## src/rtl/sar_adc_scan_ctrl.sv

```systemverilog
// Multi-channel SAR ADC scan sequencer: sample, binary search, valid/ready result per enabled channel.
// Optional macro SAR_ADC_AVG4_EN averages four conversions per channel before the result is offered.
module sar_adc_scan_ctrl #(
  parameter int  RESOLUTION    = 8,
  parameter int  NUM_CHANNELS  = 4,
  parameter int  SAMPLE_CYCLES = 2,
  localparam int CH_W          = (NUM_CHANNELS > 1) ? $clog2(NUM_CHANNELS) : 1
) (
  input  logic                    clk_i,
  input  logic                    rst_ni,
  input  logic                    start_i,
  input  logic [NUM_CHANNELS-1:0] ch_mask_i,
  input  logic                    comp_i,
  output logic                    sample_o,
  output logic [CH_W-1:0]         ch_sel_o,
  output logic [RESOLUTION-1:0]   dac_o,
  output logic                    busy_o,
  output logic [RESOLUTION-1:0]   result_o,
  output logic [CH_W-1:0]         result_ch_o,
  output logic                    valid_o,
  input  logic                    ready_i,
  output logic                    done_o
);

  localparam int CNT_W = (SAMPLE_CYCLES > 1) ? $clog2(SAMPLE_CYCLES) : 1;
  localparam int BIT_W = $clog2(RESOLUTION);

  typedef enum logic [1:0] {IDLE, SAMPLE, CONVERT, OUTPUT} state_e;

  state_e                  state_q, state_d;
  logic [NUM_CHANNELS-1:0] mask_q, mask_d;
  logic [CNT_W-1:0]        cnt_q, cnt_d;
  logic [BIT_W-1:0]        bit_q, bit_d;
  logic [CH_W-1:0]         ch_q, ch_d;
  logic [RESOLUTION-1:0]   dac_q, dac_d;
  logic [RESOLUTION-1:0]   res_q, res_d;
  logic [CH_W-1:0]         res_ch_q, res_ch_d;
  logic                    valid_q, valid_d;
  logic                    done_q, done_d;
  logic [RESOLUTION-1:0]   code;
  logic [CH_W:0]           nxt;
`ifdef SAR_ADC_AVG4_EN
  logic [RESOLUTION+1:0]   acc_q, acc_d, sum;
  logic [1:0]              conv_q, conv_d;
`endif

  // Lowest set mask bit strictly above 'above'; MSB of the return flags that one exists.
  function automatic logic [CH_W:0] next_ch(input logic [NUM_CHANNELS-1:0] m, input int above);
    logic [CH_W:0] r;
    r = '0;
    for (int i = NUM_CHANNELS - 1; i >= 0; i--) begin
      if (m[i] && (i > above)) r = {1'b1, CH_W'(i)};
    end
    return r;
  endfunction

  always_comb begin
    state_d  = state_q;
    mask_d   = mask_q;
    cnt_d    = cnt_q;
    bit_d    = bit_q;
    ch_d     = ch_q;
    dac_d    = dac_q;
    res_d    = res_q;
    res_ch_d = res_ch_q;
    valid_d  = valid_q;
    done_d   = 1'b0;
    code     = dac_q;
    nxt      = '0;
`ifdef SAR_ADC_AVG4_EN
    acc_d    = acc_q;
    conv_d   = conv_q;
    sum      = '0;
`endif
    case (state_q)
      IDLE: begin
        nxt = next_ch(ch_mask_i, -1);
        if (start_i && nxt[CH_W]) begin
          mask_d  = ch_mask_i;
          ch_d    = nxt[CH_W-1:0];
          cnt_d   = '0;
          dac_d   = '0;
          state_d = SAMPLE;
`ifdef SAR_ADC_AVG4_EN
          acc_d   = '0;
          conv_d  = '0;
`endif
        end
      end
      SAMPLE: begin
        if (cnt_q == CNT_W'(SAMPLE_CYCLES - 1)) begin
          dac_d   = {1'b1, {(RESOLUTION-1){1'b0}}};
          bit_d   = BIT_W'(RESOLUTION - 1);
          state_d = CONVERT;
        end else begin
          cnt_d = cnt_q + 1'b1;
        end
      end
      CONVERT: begin
        // Keep the trial bit only if the DAC level did not exceed the input.
        if (comp_i) code[bit_q] = 1'b0;
        if (bit_q != '0) begin
          code[bit_q - 1'b1] = 1'b1;
          bit_d = bit_q - 1'b1;
          dac_d = code;
        end else begin
`ifdef SAR_ADC_AVG4_EN
          sum = acc_q + {2'b00, code};
          if (conv_q == 2'd3) begin
            res_d    = sum[RESOLUTION+1:2];
            res_ch_d = ch_q;
            valid_d  = 1'b1;
            dac_d    = code;
            state_d  = OUTPUT;
          end else begin
            acc_d   = sum;
            conv_d  = conv_q + 1'b1;
            cnt_d   = '0;
            dac_d   = '0;
            state_d = SAMPLE;
          end
`else
          res_d    = code;
          res_ch_d = ch_q;
          valid_d  = 1'b1;
          dac_d    = code;
          state_d  = OUTPUT;
`endif
        end
      end
      OUTPUT: begin
        if (ready_i) begin
          valid_d = 1'b0;
          nxt     = next_ch(mask_q, int'(ch_q));
          dac_d   = '0;
          if (nxt[CH_W]) begin
            ch_d    = nxt[CH_W-1:0];
            cnt_d   = '0;
            state_d = SAMPLE;
`ifdef SAR_ADC_AVG4_EN
            acc_d   = '0;
            conv_d  = '0;
`endif
          end else begin
            done_d  = 1'b1;
            state_d = IDLE;
          end
        end
      end
      default: state_d = IDLE;
    endcase
  end

  always_ff @(posedge clk_i or negedge rst_ni) begin
    if (!rst_ni) state_q <= IDLE;
    else         state_q <= state_d;
  end

  always_ff @(posedge clk_i or negedge rst_ni) begin
    if (!rst_ni) begin
      mask_q   <= '0;
      cnt_q    <= '0;
      bit_q    <= '0;
      ch_q     <= '0;
      dac_q    <= '0;
      res_q    <= '0;
      res_ch_q <= '0;
      valid_q  <= 1'b0;
      done_q   <= 1'b0;
`ifdef SAR_ADC_AVG4_EN
      acc_q    <= '0;
      conv_q   <= '0;
`endif
    end else begin
      mask_q   <= mask_d;
      cnt_q    <= cnt_d;
      bit_q    <= bit_d;
      ch_q     <= ch_d;
      dac_q    <= dac_d;
      res_q    <= res_d;
      res_ch_q <= res_ch_d;
      valid_q  <= valid_d;
      done_q   <= done_d;
`ifdef SAR_ADC_AVG4_EN
      acc_q    <= acc_d;
      conv_q   <= conv_d;
`endif
    end
  end

  assign sample_o    = (state_q == SAMPLE);
  assign busy_o      = (state_q != IDLE);
  assign ch_sel_o    = ch_q;
  assign dac_o       = dac_q;
  assign result_o    = res_q;
  assign result_ch_o = res_ch_q;
  assign valid_o     = valid_q;
  assign done_o      = done_q;

endmodule
```

## config.mk

```make
export PLATFORM = asap7
export DESIGN_NAME = sar_adc_scan_ctrl
export DESIGN_NICKNAME = d
export VERILOG_FILES = /design/src/rtl/sar_adc_scan_ctrl.sv
export SDC_FILE = /design/constraint.sdc
export NUM_CORES = 1
export LEC_CHECK = 0
export BUFFER_PORTS_ARGS = -buffer_cell BUFx3_ASAP7_75t_R
export CORE_ASPECT_RATIO = 0.5
export CORE_MARGIN = 1
export CORE_UTILIZATION = 58
export CORNER = BC
export CTS_CLUSTER_SIZE = 24
export DETAILED_ROUTE_END_ITERATION = 8
export PLACE_DENSITY = 0.83
export SYNTH_ARGS = -nofsm -noshare
export SYNTH_HDL_FRONTEND = slang
export SYNTH_SLANG_ARGS = --single-unit
```

## constraint.sdc

```tcl
# times in ps, capacitances in fF
create_clock -name clk_i -period 450 [get_ports clk_i]
set_clock_uncertainty 20 [all_clocks]
set_input_delay 22.5 -clock clk_i [delete_from_list [all_inputs] [get_ports clk_i]]
set_output_delay 22.5 -clock clk_i [all_outputs]
set_load 5 [all_outputs]
```

# Yosys cells after proc, flatten, opt, wreduce, memory -nomap -nowiden
# Cells that the tools add are included.
# totals
regBits,32
output_inout_bits,24
word_cells,98
# op_classes
magnitude_cmp,7
n_mux,45
eq_ne,9
bitwise_logic,4
reduce_logical,21
addsub,2
# ops
operator,count
$mux W8,6
$mux W3,12
$pmux W8 S4,1
$mux W2,7
$mux W1,12
$reduce_and A4 Y1,3
$ne A2 B2 Y1 const B,5
$reduce_and A3 Y1,3
$and A8 B8 Y8,1
$lt A3 B4 Y1 const B,2
$not A8 Y8,1
$or A8 B8 Y8,1
$pmux W2 S4,1
$reduce_bool A2 Y1,4
$demux W1 S3,2
$ge A3 B1 Y1 const B,2
$logic_and A1 B1 Y1,6
$pmux W3 S2,1
$reduce_bool A3 Y1,2
$eq A2 B2 Y1 const B,2
$gt A2 B2 Y1 const A,2
$pmux W2 S2,1
$reduce_and A2 Y1,2
$pmux W1 S3,1
8 further kinds,8

# Logic depth before layout (Yosys ltp)
# Gate-level depths: netlist (run 1).
# depth
depth_word,11
ltp_mapped,6
ltp_nobuf,5

# Worst setup path after synthesis (run 1)
# Ideal clock, no wire load.
# synth_path
path_kind,reg-to-reg
startpoint,register state_q[1]
endpoint,register ch_q[0] (netlist: ch_sel_o[0])
path_buffers,1
slack_ps,262.6
period_less_slack_ps,187.4
t_arrival_ps,152.5
setup_ps,15.0
path_stages_with_launch,7
path_cell_list,DFFASRHQNx1 > BUFx6f > NAND2x2 > AO21x2 > OA21x2 > AND3x1 > AO32x1
# synth_between
elab_chain_len,3
elab_cells_between_ends,8
cone_classes,eq/ne (4); mux (1); reduce/logical (3)
# synth_rtl
item,line_no,rtl
start: declaration,30,"state_e state_q, state_d;"
start signal: assignment,156,else state_q <= state_d;
$eq A2 B2 Y1 or $logic_not A2 Y1 (tied branches),75,case (state_q)
$ne A2 B2 Y1 (no line) or $reduce_bool A2 Y1 (tied branches),n/a,
$reduce_and A4 Y1 (no line),n/a,
end signal: assignment,178,ch_q <= ch_d;
end: declaration,34,"logic [CH_W-1:0] ch_q, ch_d;"
# Parallel ways exist; a longest one is shown, timed or not.
# A chain may end at the register's enable or synchronous reset.

# Worst setup path in the final report (run 1)
# layout_path
startpoint,register state_q[0]
endpoint,output sample_o
# layout_between
elab_chain_len,1
# layout_rtl
item,line_no,rtl
$eq A2 B1 Y1,191,assign sample_o = (state_q == SAMPLE);
end: declaration,14,"output logic sample_o,"
# Every way passes these cells.

==> summary.txt, run 1 <==
Yosys
  – Yosys warnings: 1
  – Largest family of logic cells by synthesized area: compound AO/OA/AOI/OAI gates
  – Library cells used by synthesis: 28
  – Simple-Gate Fraction of Synth Area: 0.1933
  – Post-Syn Area: 25.19 sq um
  – Avg Cell Area, Syn: roughly 0.13 sq um
  – Register area share after synthesis: 0.4664
  – Post-Synthesis Cells: between 150 and 200
  – Yosys reg bits: 31
  – Compound-gate portion of the synthesized area: 0.2529
  – Xor/xnor share of the synthesized area: 0
  – Area share of fa/ha/maj cells after synthesis: 0

STA
  – Pins Over Slew Limit: 0
  – Sum Neg Setup Slack: 0 ps
  – RSZ-0062 raised after global routing: no
  – Worst Max-Slew Pin Slew: 107.0 ps
  – Max Clk Rate: 4035 MHz
  – Fin. Hold Viols: 0
  – Rel. slew slack: 0.6656
  – WHS: 1.632 ps
  – Post-route clock period utilization: 0.5507
  – Setup violators final: 0
  – Final min period: 247.8 ps

Clock tree
  – CTS H-tree lvls: 2
  – Setup Buffers After CTS: 0
  – Num Clock Sinks: 31
  – Post-CTS Hold Fix Bufs: 15
  – # resized after CTS: 0
  – Worst skew pair latency: around 37 ps
  – CTS tree: done
  – Clock buffer count from CTS: 5
  – CTS root buf: BUFx2
  – Clock Path Buffers: 2
  – Clock-pin slew on the worst setup and hold paths: 20 ps

Route
  – Post-route ant nets: 0
  – Iter 0 DRT Violations: 49
  – M2 WL: 185 microns
  – Routed length per instance: 1.670 microns
  – M3 wire len: 228 microns
  – Total Routed Length: 496 microns
  – Residual DRC: 0
  – Post-DR vias/cell: 6.596
  – Total number of vias: 1,959
  – TritonRoute pass-1 iters: 4
  – M4 wire len: between 60 and 70 microns

Critical path
  – Setup CP Type: reg -> out
  – Worst-path fanout max: 16
  – R2r startpoint: state_q[0]
  – Setup crit end kind: primary output
  – Reg2Reg Setup Slack: approximately 220 ps
  – Worst endpoint required time: ~410 ps
  – Worst setup path start: state_q[0]
  – Crit path launch type: register
  – Critical Path AT: 205 ps

Power
  – Sequential power share: 0.332
  – Combinational power share: 0.562
  – P per Cell Area: 20,930 mW/mm^2
  – Sw power: 292.4 uW
  – Sw Share: 0.4446
  – Pwr Total: 657.7 uW
  – Internal: 365.3 uW
  – Leakage: 15.42 nW
  – Clock Power Share: 0.106
  – Peak supply drop: 5.411 mV

Floorplanning
  – Top-Level Pins: 33
  – Die height: 6.660 microns
  – Die area: 75.39 sq um
  – Core Box Area: 40.12 sq um
  – # rows: 16
  – Die width: 11.32 microns
  – Initial core utilization: 0.6279

Placement
  – # port buffers: 32
  – Placer Congestion: about 0.54
  – Detail Placement HPWL: 365 microns

Layout
  – Most common cell after layout, fill and taps aside: INVx1
  – Area Overhead vs Synth: 24.71%
  – Ratio of cells with drive above 1 in the final layout: 0.3132
  – Most frequent cells in the layout: INVx1, BUFx3, AO21x1, DFFASRHQNx1, TIEHIx1
  – Ant diodes: 0
  – Final nets: 273

GRT
  – GRT Residual Overflow: 0
  – Vias in the first global route: 1,843
  – First-pass GRT wire length: 856 microns
  – GRT Util Overall: 0.09090
  – Pin count of the biggest net entering global routing: 32

Flow run
  – # Max-Cap Violations: 0

Min path
  – Min-Delay Path Class: in -> async

Outcome
  – Status: finished, final reports clean
## flip-flops by register name (all words and copies together) (netlist names)
name         flops
dac_o            8
result_o         8
bit_q            3
mask_q           3
ch_sel_o         2
result_ch_o      2
state_q          2
cnt_q            1
done_o           1
valid_o          1
## layer usage
layer	vias up	part of all wire	track usage
M7	-	0	0
M6	0	0	0
M5	0	0.036	0.03159
M4	26	0.13	0.03631
M3	143	0.46	0.1776
M2	1042	0.37	0.2032
M1	748	-	-
## cells by family (layout without fill, tap and decap cells)
kind of cell	count (synthesis)	count (layout)
AO/OA/AOI/OAI	62	62
AND/OR/NAND/NOR	52	52
buffers and inverters	41	89
flip-flops	31	31
other	1	31
## cell usage after synthesis (all sizes together)
library cell  count  area (sq um)
AND4              3        0.3062
OA211             2        0.2333
AO221             1        0.1458
AO32              4        0.4666
NAND2            15         1.371
DFFASRHQN        31         11.75
OA22              1        0.1458
INV              34         1.502
AOI21             8        0.9331
AND2              9        0.7873
OAI21             2        0.2333
OR2               2        0.2624
BUF               7        0.6561
TIEHI             1       0.04374
AO31              1        0.2333
OR3               4        0.3499
NOR2              8        0.6998
AND3              5        0.4374
AOI22             1        0.1458
OA21             10         1.021
AO21             32         2.814
AND5              3        0.3499
OR4               3        0.3062
## power groups by stage
stage | clock network [mW] | logic (mW) | registers, mW
after floorplan | 0 | 0.326 | 0.189
after global placement | 0 | 0.362 | 0.220
after detailed placement | 0 | 0.365 | 0.221
after CTS | 0.0701 | 0.369 | 0.218
after global routing | 0.0743 | 0.386 | 0.222
final | 0.0696 | 0.370 | 0.219
## stage by stage
stage | setup WS (ps) | instances | utilization | instance area (sq um)
floorplan | 262.6 | 217 | - | 26.51
detailed placement | 223.4 | 274 | 0.7373 | 29.58
global placement | 228.7 | 274 | 0.7373 | 29.58
finish | 202.2 | 297 | 0.7831 | 31.42
CTS | 204.8 | 297 | 0.7831 | 31.42
global route | 193.7 | 297 | 0.7831 | 31.42
## cell type report
type	count	area, sq um
flip-flops and latches	31	11.75
multi-input cells	114	11.24
fillers	206	8.704
repair buffers	47	3.893
inverters	34	1.502
tie cells	31	1.356
well taps	32	0.9331
clock buffers	8	0.7436
## worst paths after layout
kind | to | cells after the start
setup reg to reg | ch_sel_o[0] | 5
hold / removal | result_ch_o[0] | 3
min in group clk_i | mask_q[2] | 4
setup / recovery | sample_o | 4
hold reg to reg | result_o[0] | 1
max in group asynchronous | dac_o[5] | 3
## critical path, stage by stage, from the launching register on
cell and delay [ps]:
DFFASRHQNx1 87, INVx1 20, NAND2x1 23, INVx1 17, BUFx3 21
(Power assumes the default switching activity.)
==> inputs of run 2 (changes only) <==
--- a/config.mk
+++ b/config.mk
@@ -8,11 +8,11 @@
 export BUFFER_PORTS_ARGS = -buffer_cell BUFx3_ASAP7_75t_R
 export CORE_ASPECT_RATIO = 0.5
 export CORE_MARGIN = 1
-export CORE_UTILIZATION = 58
+export CORE_UTILIZATION = 51
 export CORNER = BC
 export CTS_CLUSTER_SIZE = 24
 export DETAILED_ROUTE_END_ITERATION = 8
-export PLACE_DENSITY = 0.83
+export PLACE_DENSITY = 0.77
 export SYNTH_ARGS = -nofsm -noshare
 export SYNTH_HDL_FRONTEND = slang
 export SYNTH_SLANG_ARGS = --single-unit
==> constraint.sdc (replaced) <==
# times in ps, capacitances in fF
create_clock -name clk_i -period 220 [get_ports clk_i]
set_clock_uncertainty 20 [all_clocks]
set_input_delay 11 -clock clk_i [delete_from_list [all_inputs] [get_ports clk_i]]
set_output_delay 11 -clock clk_i [all_outputs]
set_load 5 [all_outputs]
==> summary.txt, run 2 (synthesis results as in run 1) <==
Placement
  – Area post-placement: 30.28 sq um
  – Placer Congestion: 0.5462
  – Setup WS pre-CTS: between 10 and 15 ps
  – Detail Placement HPWL: 366.2 microns
  – DP Cell Count: 284
  – # port buffers: 32

STA
  – Setup violators final: 0
  – Rel. slew slack: 0.6758
  – RSZ-0062 raised after global routing: no
  – WHS: 0.2915 ps
  – Sum Neg Setup Slack: 0 ps
  – Post-route clock period utilization: 0.9134
  – Worst Max-Slew Pin Slew: between 100 and 150 ps
  – Setup WS post-layout: 19.05 ps
  – Fin. Hold Viols: 0
  – Pins Over Slew Limit: 0
  – Final min period: 201.0 ps
  – Max Clk Rate: 4976 MHz

Floorplanning
  – Die height: between 6 and 7 microns
  – Core Box Area: 48.03 sq um
  – Die area: 83.21 sq um
  – Die width: 11.94 microns
  – Initial core utilization: 0.5246
  – Top-Level Pins: 33
  – # rows: 18

Clock tree
  – Clock Path Buffers: 2
  – Worst skew pair latency: 37 ps
  – CTS H-tree lvls: 2
  – # resized after CTS: 0
  – Num Clock Sinks: 31
  – CTS tree: done
  – CTS root buf: BUFx2
  – Clock buffer count from CTS: 5
  – Clock-pin slew on the worst setup and hold paths: 22 ps

Layout
  – Fin cells: 320
  – Most common cell after layout, fill and taps aside: BUFx3
  – Final core occ: 0.6916
  – Most frequent cells in the layout: BUFx3, INVx1, BUFx2
  – Ratio of cells with drive above 1 in the final layout: 0.3592
  – Ant diodes: 0
  – Final nets: 292
  – Final Cell Area: about 33 sq um
  – Area Overhead vs Synth: 31.83%

Critical path
  – Reg2Reg Setup Slack: 19 ps
  – Worst endpoint required time: between 200 and 250 ps
  – Setup crit end kind: register
  – Worst-path fanout max: 8
  – Crit path launch type: register
  – Reg2reg end: ch_sel_o[0]
  – R2r startpoint: state_q[1]
  – R2R cell count: 7
  – Critical Path Stages: 7
  – Crit path cell chain: BUFx6f > BUFx6f > NAND2x2 > AO21x2 > OA21x2 > AND3x1 > AO32x1
  – Critical Path AT: 206 ps
  – CP most frequent cell: BUFx6f
  – Delay-heaviest family, CP: compound AO/OA/AOI/OAI gates
  – CP max-delay cell: DFFASRHQNx1
  – Setup CP Type: reg -> reg
  – Buf+Inv Stages, Crit Path: 2
  – CP peak stage delay: 46 ps

GRT
  – GRT Util Overall: 0.07848
  – Pin count of the biggest net entering global routing: 32
  – Vias in the first global route: ~1,900
  – First-pass GRT wire length: 842 microns
  – GRT Residual Overflow: 0

Power
  – Sw power: slightly above 600 uW
  – Sw Share: 0.4331
  – Combinational power share: 0.614
  – Internal: 797.3 uW
  – Clock Power Share: 0.103
  – Peak supply drop: 15.24 mV
  – P per Cell Area: 42,350 mW/mm^2
  – Sequential power share: 0.284
  – Pwr Total: 1.407 mW
  – Leakage: 16.84 nW

Flow run
  – # Max-Cap Violations: 0

Route
  – Total Routed Length: around 500 microns
  – Residual DRC: 0
  – Iter 0 DRT Violations: 58
  – Total number of vias: approximately 2,000
  – Post-route ant nets: 0
  – Post-DR vias/cell: ~6.3
  – Routed length per instance: 1.547 microns
  – TritonRoute pass-1 iters: 4

Outcome
  – Status: finished, final reports clean

Min path
  – Min-Delay Path Class: in -> async
run 2: how the worst max path moves through the flow:
stage | start | end | slack, ps
after floorplan | state_q[1] | ch_sel_o[0] | 33
after global placement | state_q[1] | ch_sel_o[0] | 19
after detailed placement | state_q[1] | ch_sel_o[0] | 12
after CTS | state_q[1] | sample_o | 4
after global routing | state_q[1] | sample_o | 14
final | state_q[1] | ch_sel_o[0] | 19
run 2: cell type report:
cell class	instances	area [sq um]
repair buffers	66	5.570
well taps	36	1.050
fillers	251	14.81
flip-flops and latches	31	11.75
tie cells	31	1.356
multi-input cells	114	11.24
inverters	34	1.502
clock buffers	8	0.7436
run 2: power groups by stage:
stage / registers [mW] / logic [mW] / clock network (mW)
finish: 0.399 / 0.863 / 0.144
global route: 0.405 / 0.898 / 0.152
CTS: 0.410 / 0.834 / 0.145
detailed placement: 0.416 / 0.808 / 0
global placement: 0.414 / 0.804 / 0
floorplan: 0.387 / 0.666 / 0
run 2: layer usage:
layer	wire [microns]	global-route usage
M7	0	0
M6	0	0
M5	23	0.03173
M4	41	0.02671
M3	237	0.1510
M2	192	0.1780
run 2: what timing repair did:
| item | in CTS | in global routing |
|---|---|---|
| setup endpoints to repair | 0 | 1 |
| endpoints found under the hold margin | 48 | 1 |
| hold buffers | 25 | 1 |
| setup buffers | 0 | 2 |
run 2: worst min-delay path: cells and delay by family:
kind	cells	cell delay (ps)
buffers and inverters	4	75
==> inputs of run 3 (changes only) <==
--- a/config.mk
+++ b/config.mk
@@ -10,9 +10,11 @@
 export CORE_MARGIN = 1
 export CORE_UTILIZATION = 51
 export CORNER = BC
+export CTS_BUF_LIST = BUFx16f_ASAP7_75t_R
 export CTS_CLUSTER_SIZE = 24
 export DETAILED_ROUTE_END_ITERATION = 8
 export PLACE_DENSITY = 0.77
+export RECOVER_POWER = 100
 export SYNTH_ARGS = -nofsm -noshare
 export SYNTH_HDL_FRONTEND = slang
 export SYNTH_SLANG_ARGS = --single-unit
==> summary.txt, run 3 (synthesis results as in run 1) <==
Clock tree
  – CTS H-tree lvls: 2
  – CTS tree: done
  – Num Clock Sinks: 31
  – Clock Path Buffers: 2
  – # resized after CTS: 0
  – Worst skew pair latency: 31 ps
  – Clock-pin slew on the worst setup and hold paths: 8 ps
  – Setup Buffers After CTS: 0
  – CTS root buf: BUFx16f
  – Clock buffer count from CTS: 5

Layout
  – Final Cell Area: 32.95 sq um
  – Footprint of the multi-input gates: 11.23 sq um
  – Most frequent cells in the layout: BUFx2, INVx1, AO21x1
  – Most common cell after layout, fill and taps aside: BUFx2
  – Ratio of cells with drive above 1 in the final layout: 0.3248
  – Ant diodes: 0
  – Total area of sequential cells: ~12 sq um
  – Area Overhead vs Synth: 30.79%
  – Final nets: 282
  – Layout fillers: between 200 and 300

Route
  – Post-DR vias/cell: 6.303
  – Routed length per instance: 1.619 microns
  – Total Routed Length: 502 microns
  – TritonRoute pass-1 iters: 4
  – Post-route ant nets: 0
  – Residual DRC: 0
  – Iter 0 DRT Violations: 50
  – Total number of vias: 1,954

STA
  – Worst Max-Slew Pin Slew: slightly above 100 ps
  – RSZ-0062 raised after global routing: no
  – Setup violators final: 0
  – Post-route clock period utilization: 0.9559
  – Pins Over Slew Limit: 0
  – Fin. Hold Viols: 0
  – Sum Neg Setup Slack: 0 ps
  – Max Clk Rate: 4755 MHz
  – Rel. slew slack: 0.6756
  – Final min period: 210.3 ps

Flow run
  – # Max-Cap Violations: 0

Placement
  – Placer Congestion: 0.5462
  – Area post-placement: 30.28 sq um
  – # port buffers: 32
  – Detail Placement HPWL: ~370 microns

Power
  – Sequential power share: 0.272
  – Combinational power share: 0.528
  – P per Cell Area: around 46,000 mW/mm^2
  – Leakage: between 15 and 20 nW
  – Internal: 890.6 uW
  – Clock Power Share: 0.200
  – Peak supply drop: 17.07 mV
  – Sw power: 624.8 uW
  – Sw Share: 0.4123

Critical path
  – Delay-heaviest family, CP: flip-flops
  – Setup CP Type: reg -> reg
  – CP peak stage delay: 65 ps
  – Worst-path fanout max: 8
  – CP max-delay cell: DFFASRHQNx1
  – Buf+Inv Stages, Crit Path: 0
  – Critical Path AT: about 220 ps
  – Crit path launch type: register
  – Worst endpoint required time: 225 ps
  – Crit path cell chain: OR2x6 > AO31x2 > AOI21x1 > OR4x1 > AO32x1
  – Setup crit end kind: register

Floorplanning
  – Initial core utilization: 0.5246
  – Top-Level Pins: 33
  – Die width: between 10 and 15 microns
  – Core Box Area: 48.03 sq um
  – # rows: 18
  – Die area: 83.21 sq um
  – Die height: 6.970 microns

GRT
  – First-pass GRT wire length: 852 microns
  – Vias in the first global route: 1,908
  – GRT Util Overall: 0.08031
  – GRT Residual Overflow: 0
  – Pin count of the biggest net entering global routing: 32

Min path
  – Min-Delay Path Class: in -> async

Outcome
  – Status: finished, final reports clean
## run 3: cell types whose count changed in the layout (fill, tap and decap cells not counted), moves of 2 or more
cell and change:
BUFx3 -26, BUFx2 +11, INVx1 +2, BUFx6f -2
BUFx16f +5
## run 3: worst paths after layout
path | start | to | slack, ps | depth (start not counted)
min reg2reg | result_o[0] | result_o[0] | 19 | 1
max reg2reg | state_q[1] | ch_sel_o[0] | 10 | 5
max | state_q[1] | ch_sel_o[0] | 10 | 5
min | rst_ni | result_o[6] | 0.2 | 3
min in group clk_i | ch_mask_i[3] | ch_sel_o[1] | 1 | 5
max in group asynchronous | rst_ni | result_ch_o[1] | 158 | 3
## run 3: final cells by class
| cell class | instances | share of cell area |
|---|---|---|
| clock buffers | 5 | 0.04867 |
| clock inverters | 3 | 0.004425 |
| inverters | 34 | 0.04558 |
| multi-input cells | 114 | 0.3407 |
| flip-flops and latches | 31 | 0.3566 |
| well taps | 36 | 0.03186 |
| tie cells | 31 | 0.04115 |
| repair buffers | 56 | 0.1310 |
## run 3: per-stage QoR
step,setup slack (ps),instances,util,power (mW),hold WS (ps)
floorplan,32.55,217,-,1.053,-25.90
global placement,18.65,284,0.6305,1.218,1.002
detailed placement,12.32,284,0.6305,1.225,0.8267
CTS,11.62,310,0.6943,1.549,0.07191
global route,4.785,310,0.6861,1.565,0.4600
finish,9.701,310,0.6861,1.515,0.1589
## run 3: power by group through the flow
stage	combinational, mW	clock [mW]	sequential, mW
6_report	0.800	0.303	0.413
3_3_place_gp	0.804	0	0.414
4_1_cts	0.831	0.304	0.414
3_5_place_dp	0.808	0	0.416
2_1_floorplan	0.666	0	0.387
5_1_grt	0.833	0.312	0.419
## run 3: worst reg2reg max path, stage by stage, from the launching register on
cell	delay (ps)
DFFASRHQNx1	65
OR2x6	30
AO31x2	22
AOI21x1	11
OR4x1	32
AO32x1	25
## run 3: repair_timing
item | in CTS | in global routing
hold endpoints to repair | 44 | 0
setup endpoints to repair | 0 | 0
hold buffers | 18 | 0
## run 3: metal layers
layer	part of all wire	global-route usage	wire length, microns	vias up
M1	-	-	-	766
M2	0.38	0.1739	190	1057
M3	0.49	0.1590	247	107
M4	0.082	0.02770	41	24
M5	0.046	0.03531	23	0
M6	0	0	0	0
M7	0	0	0	-
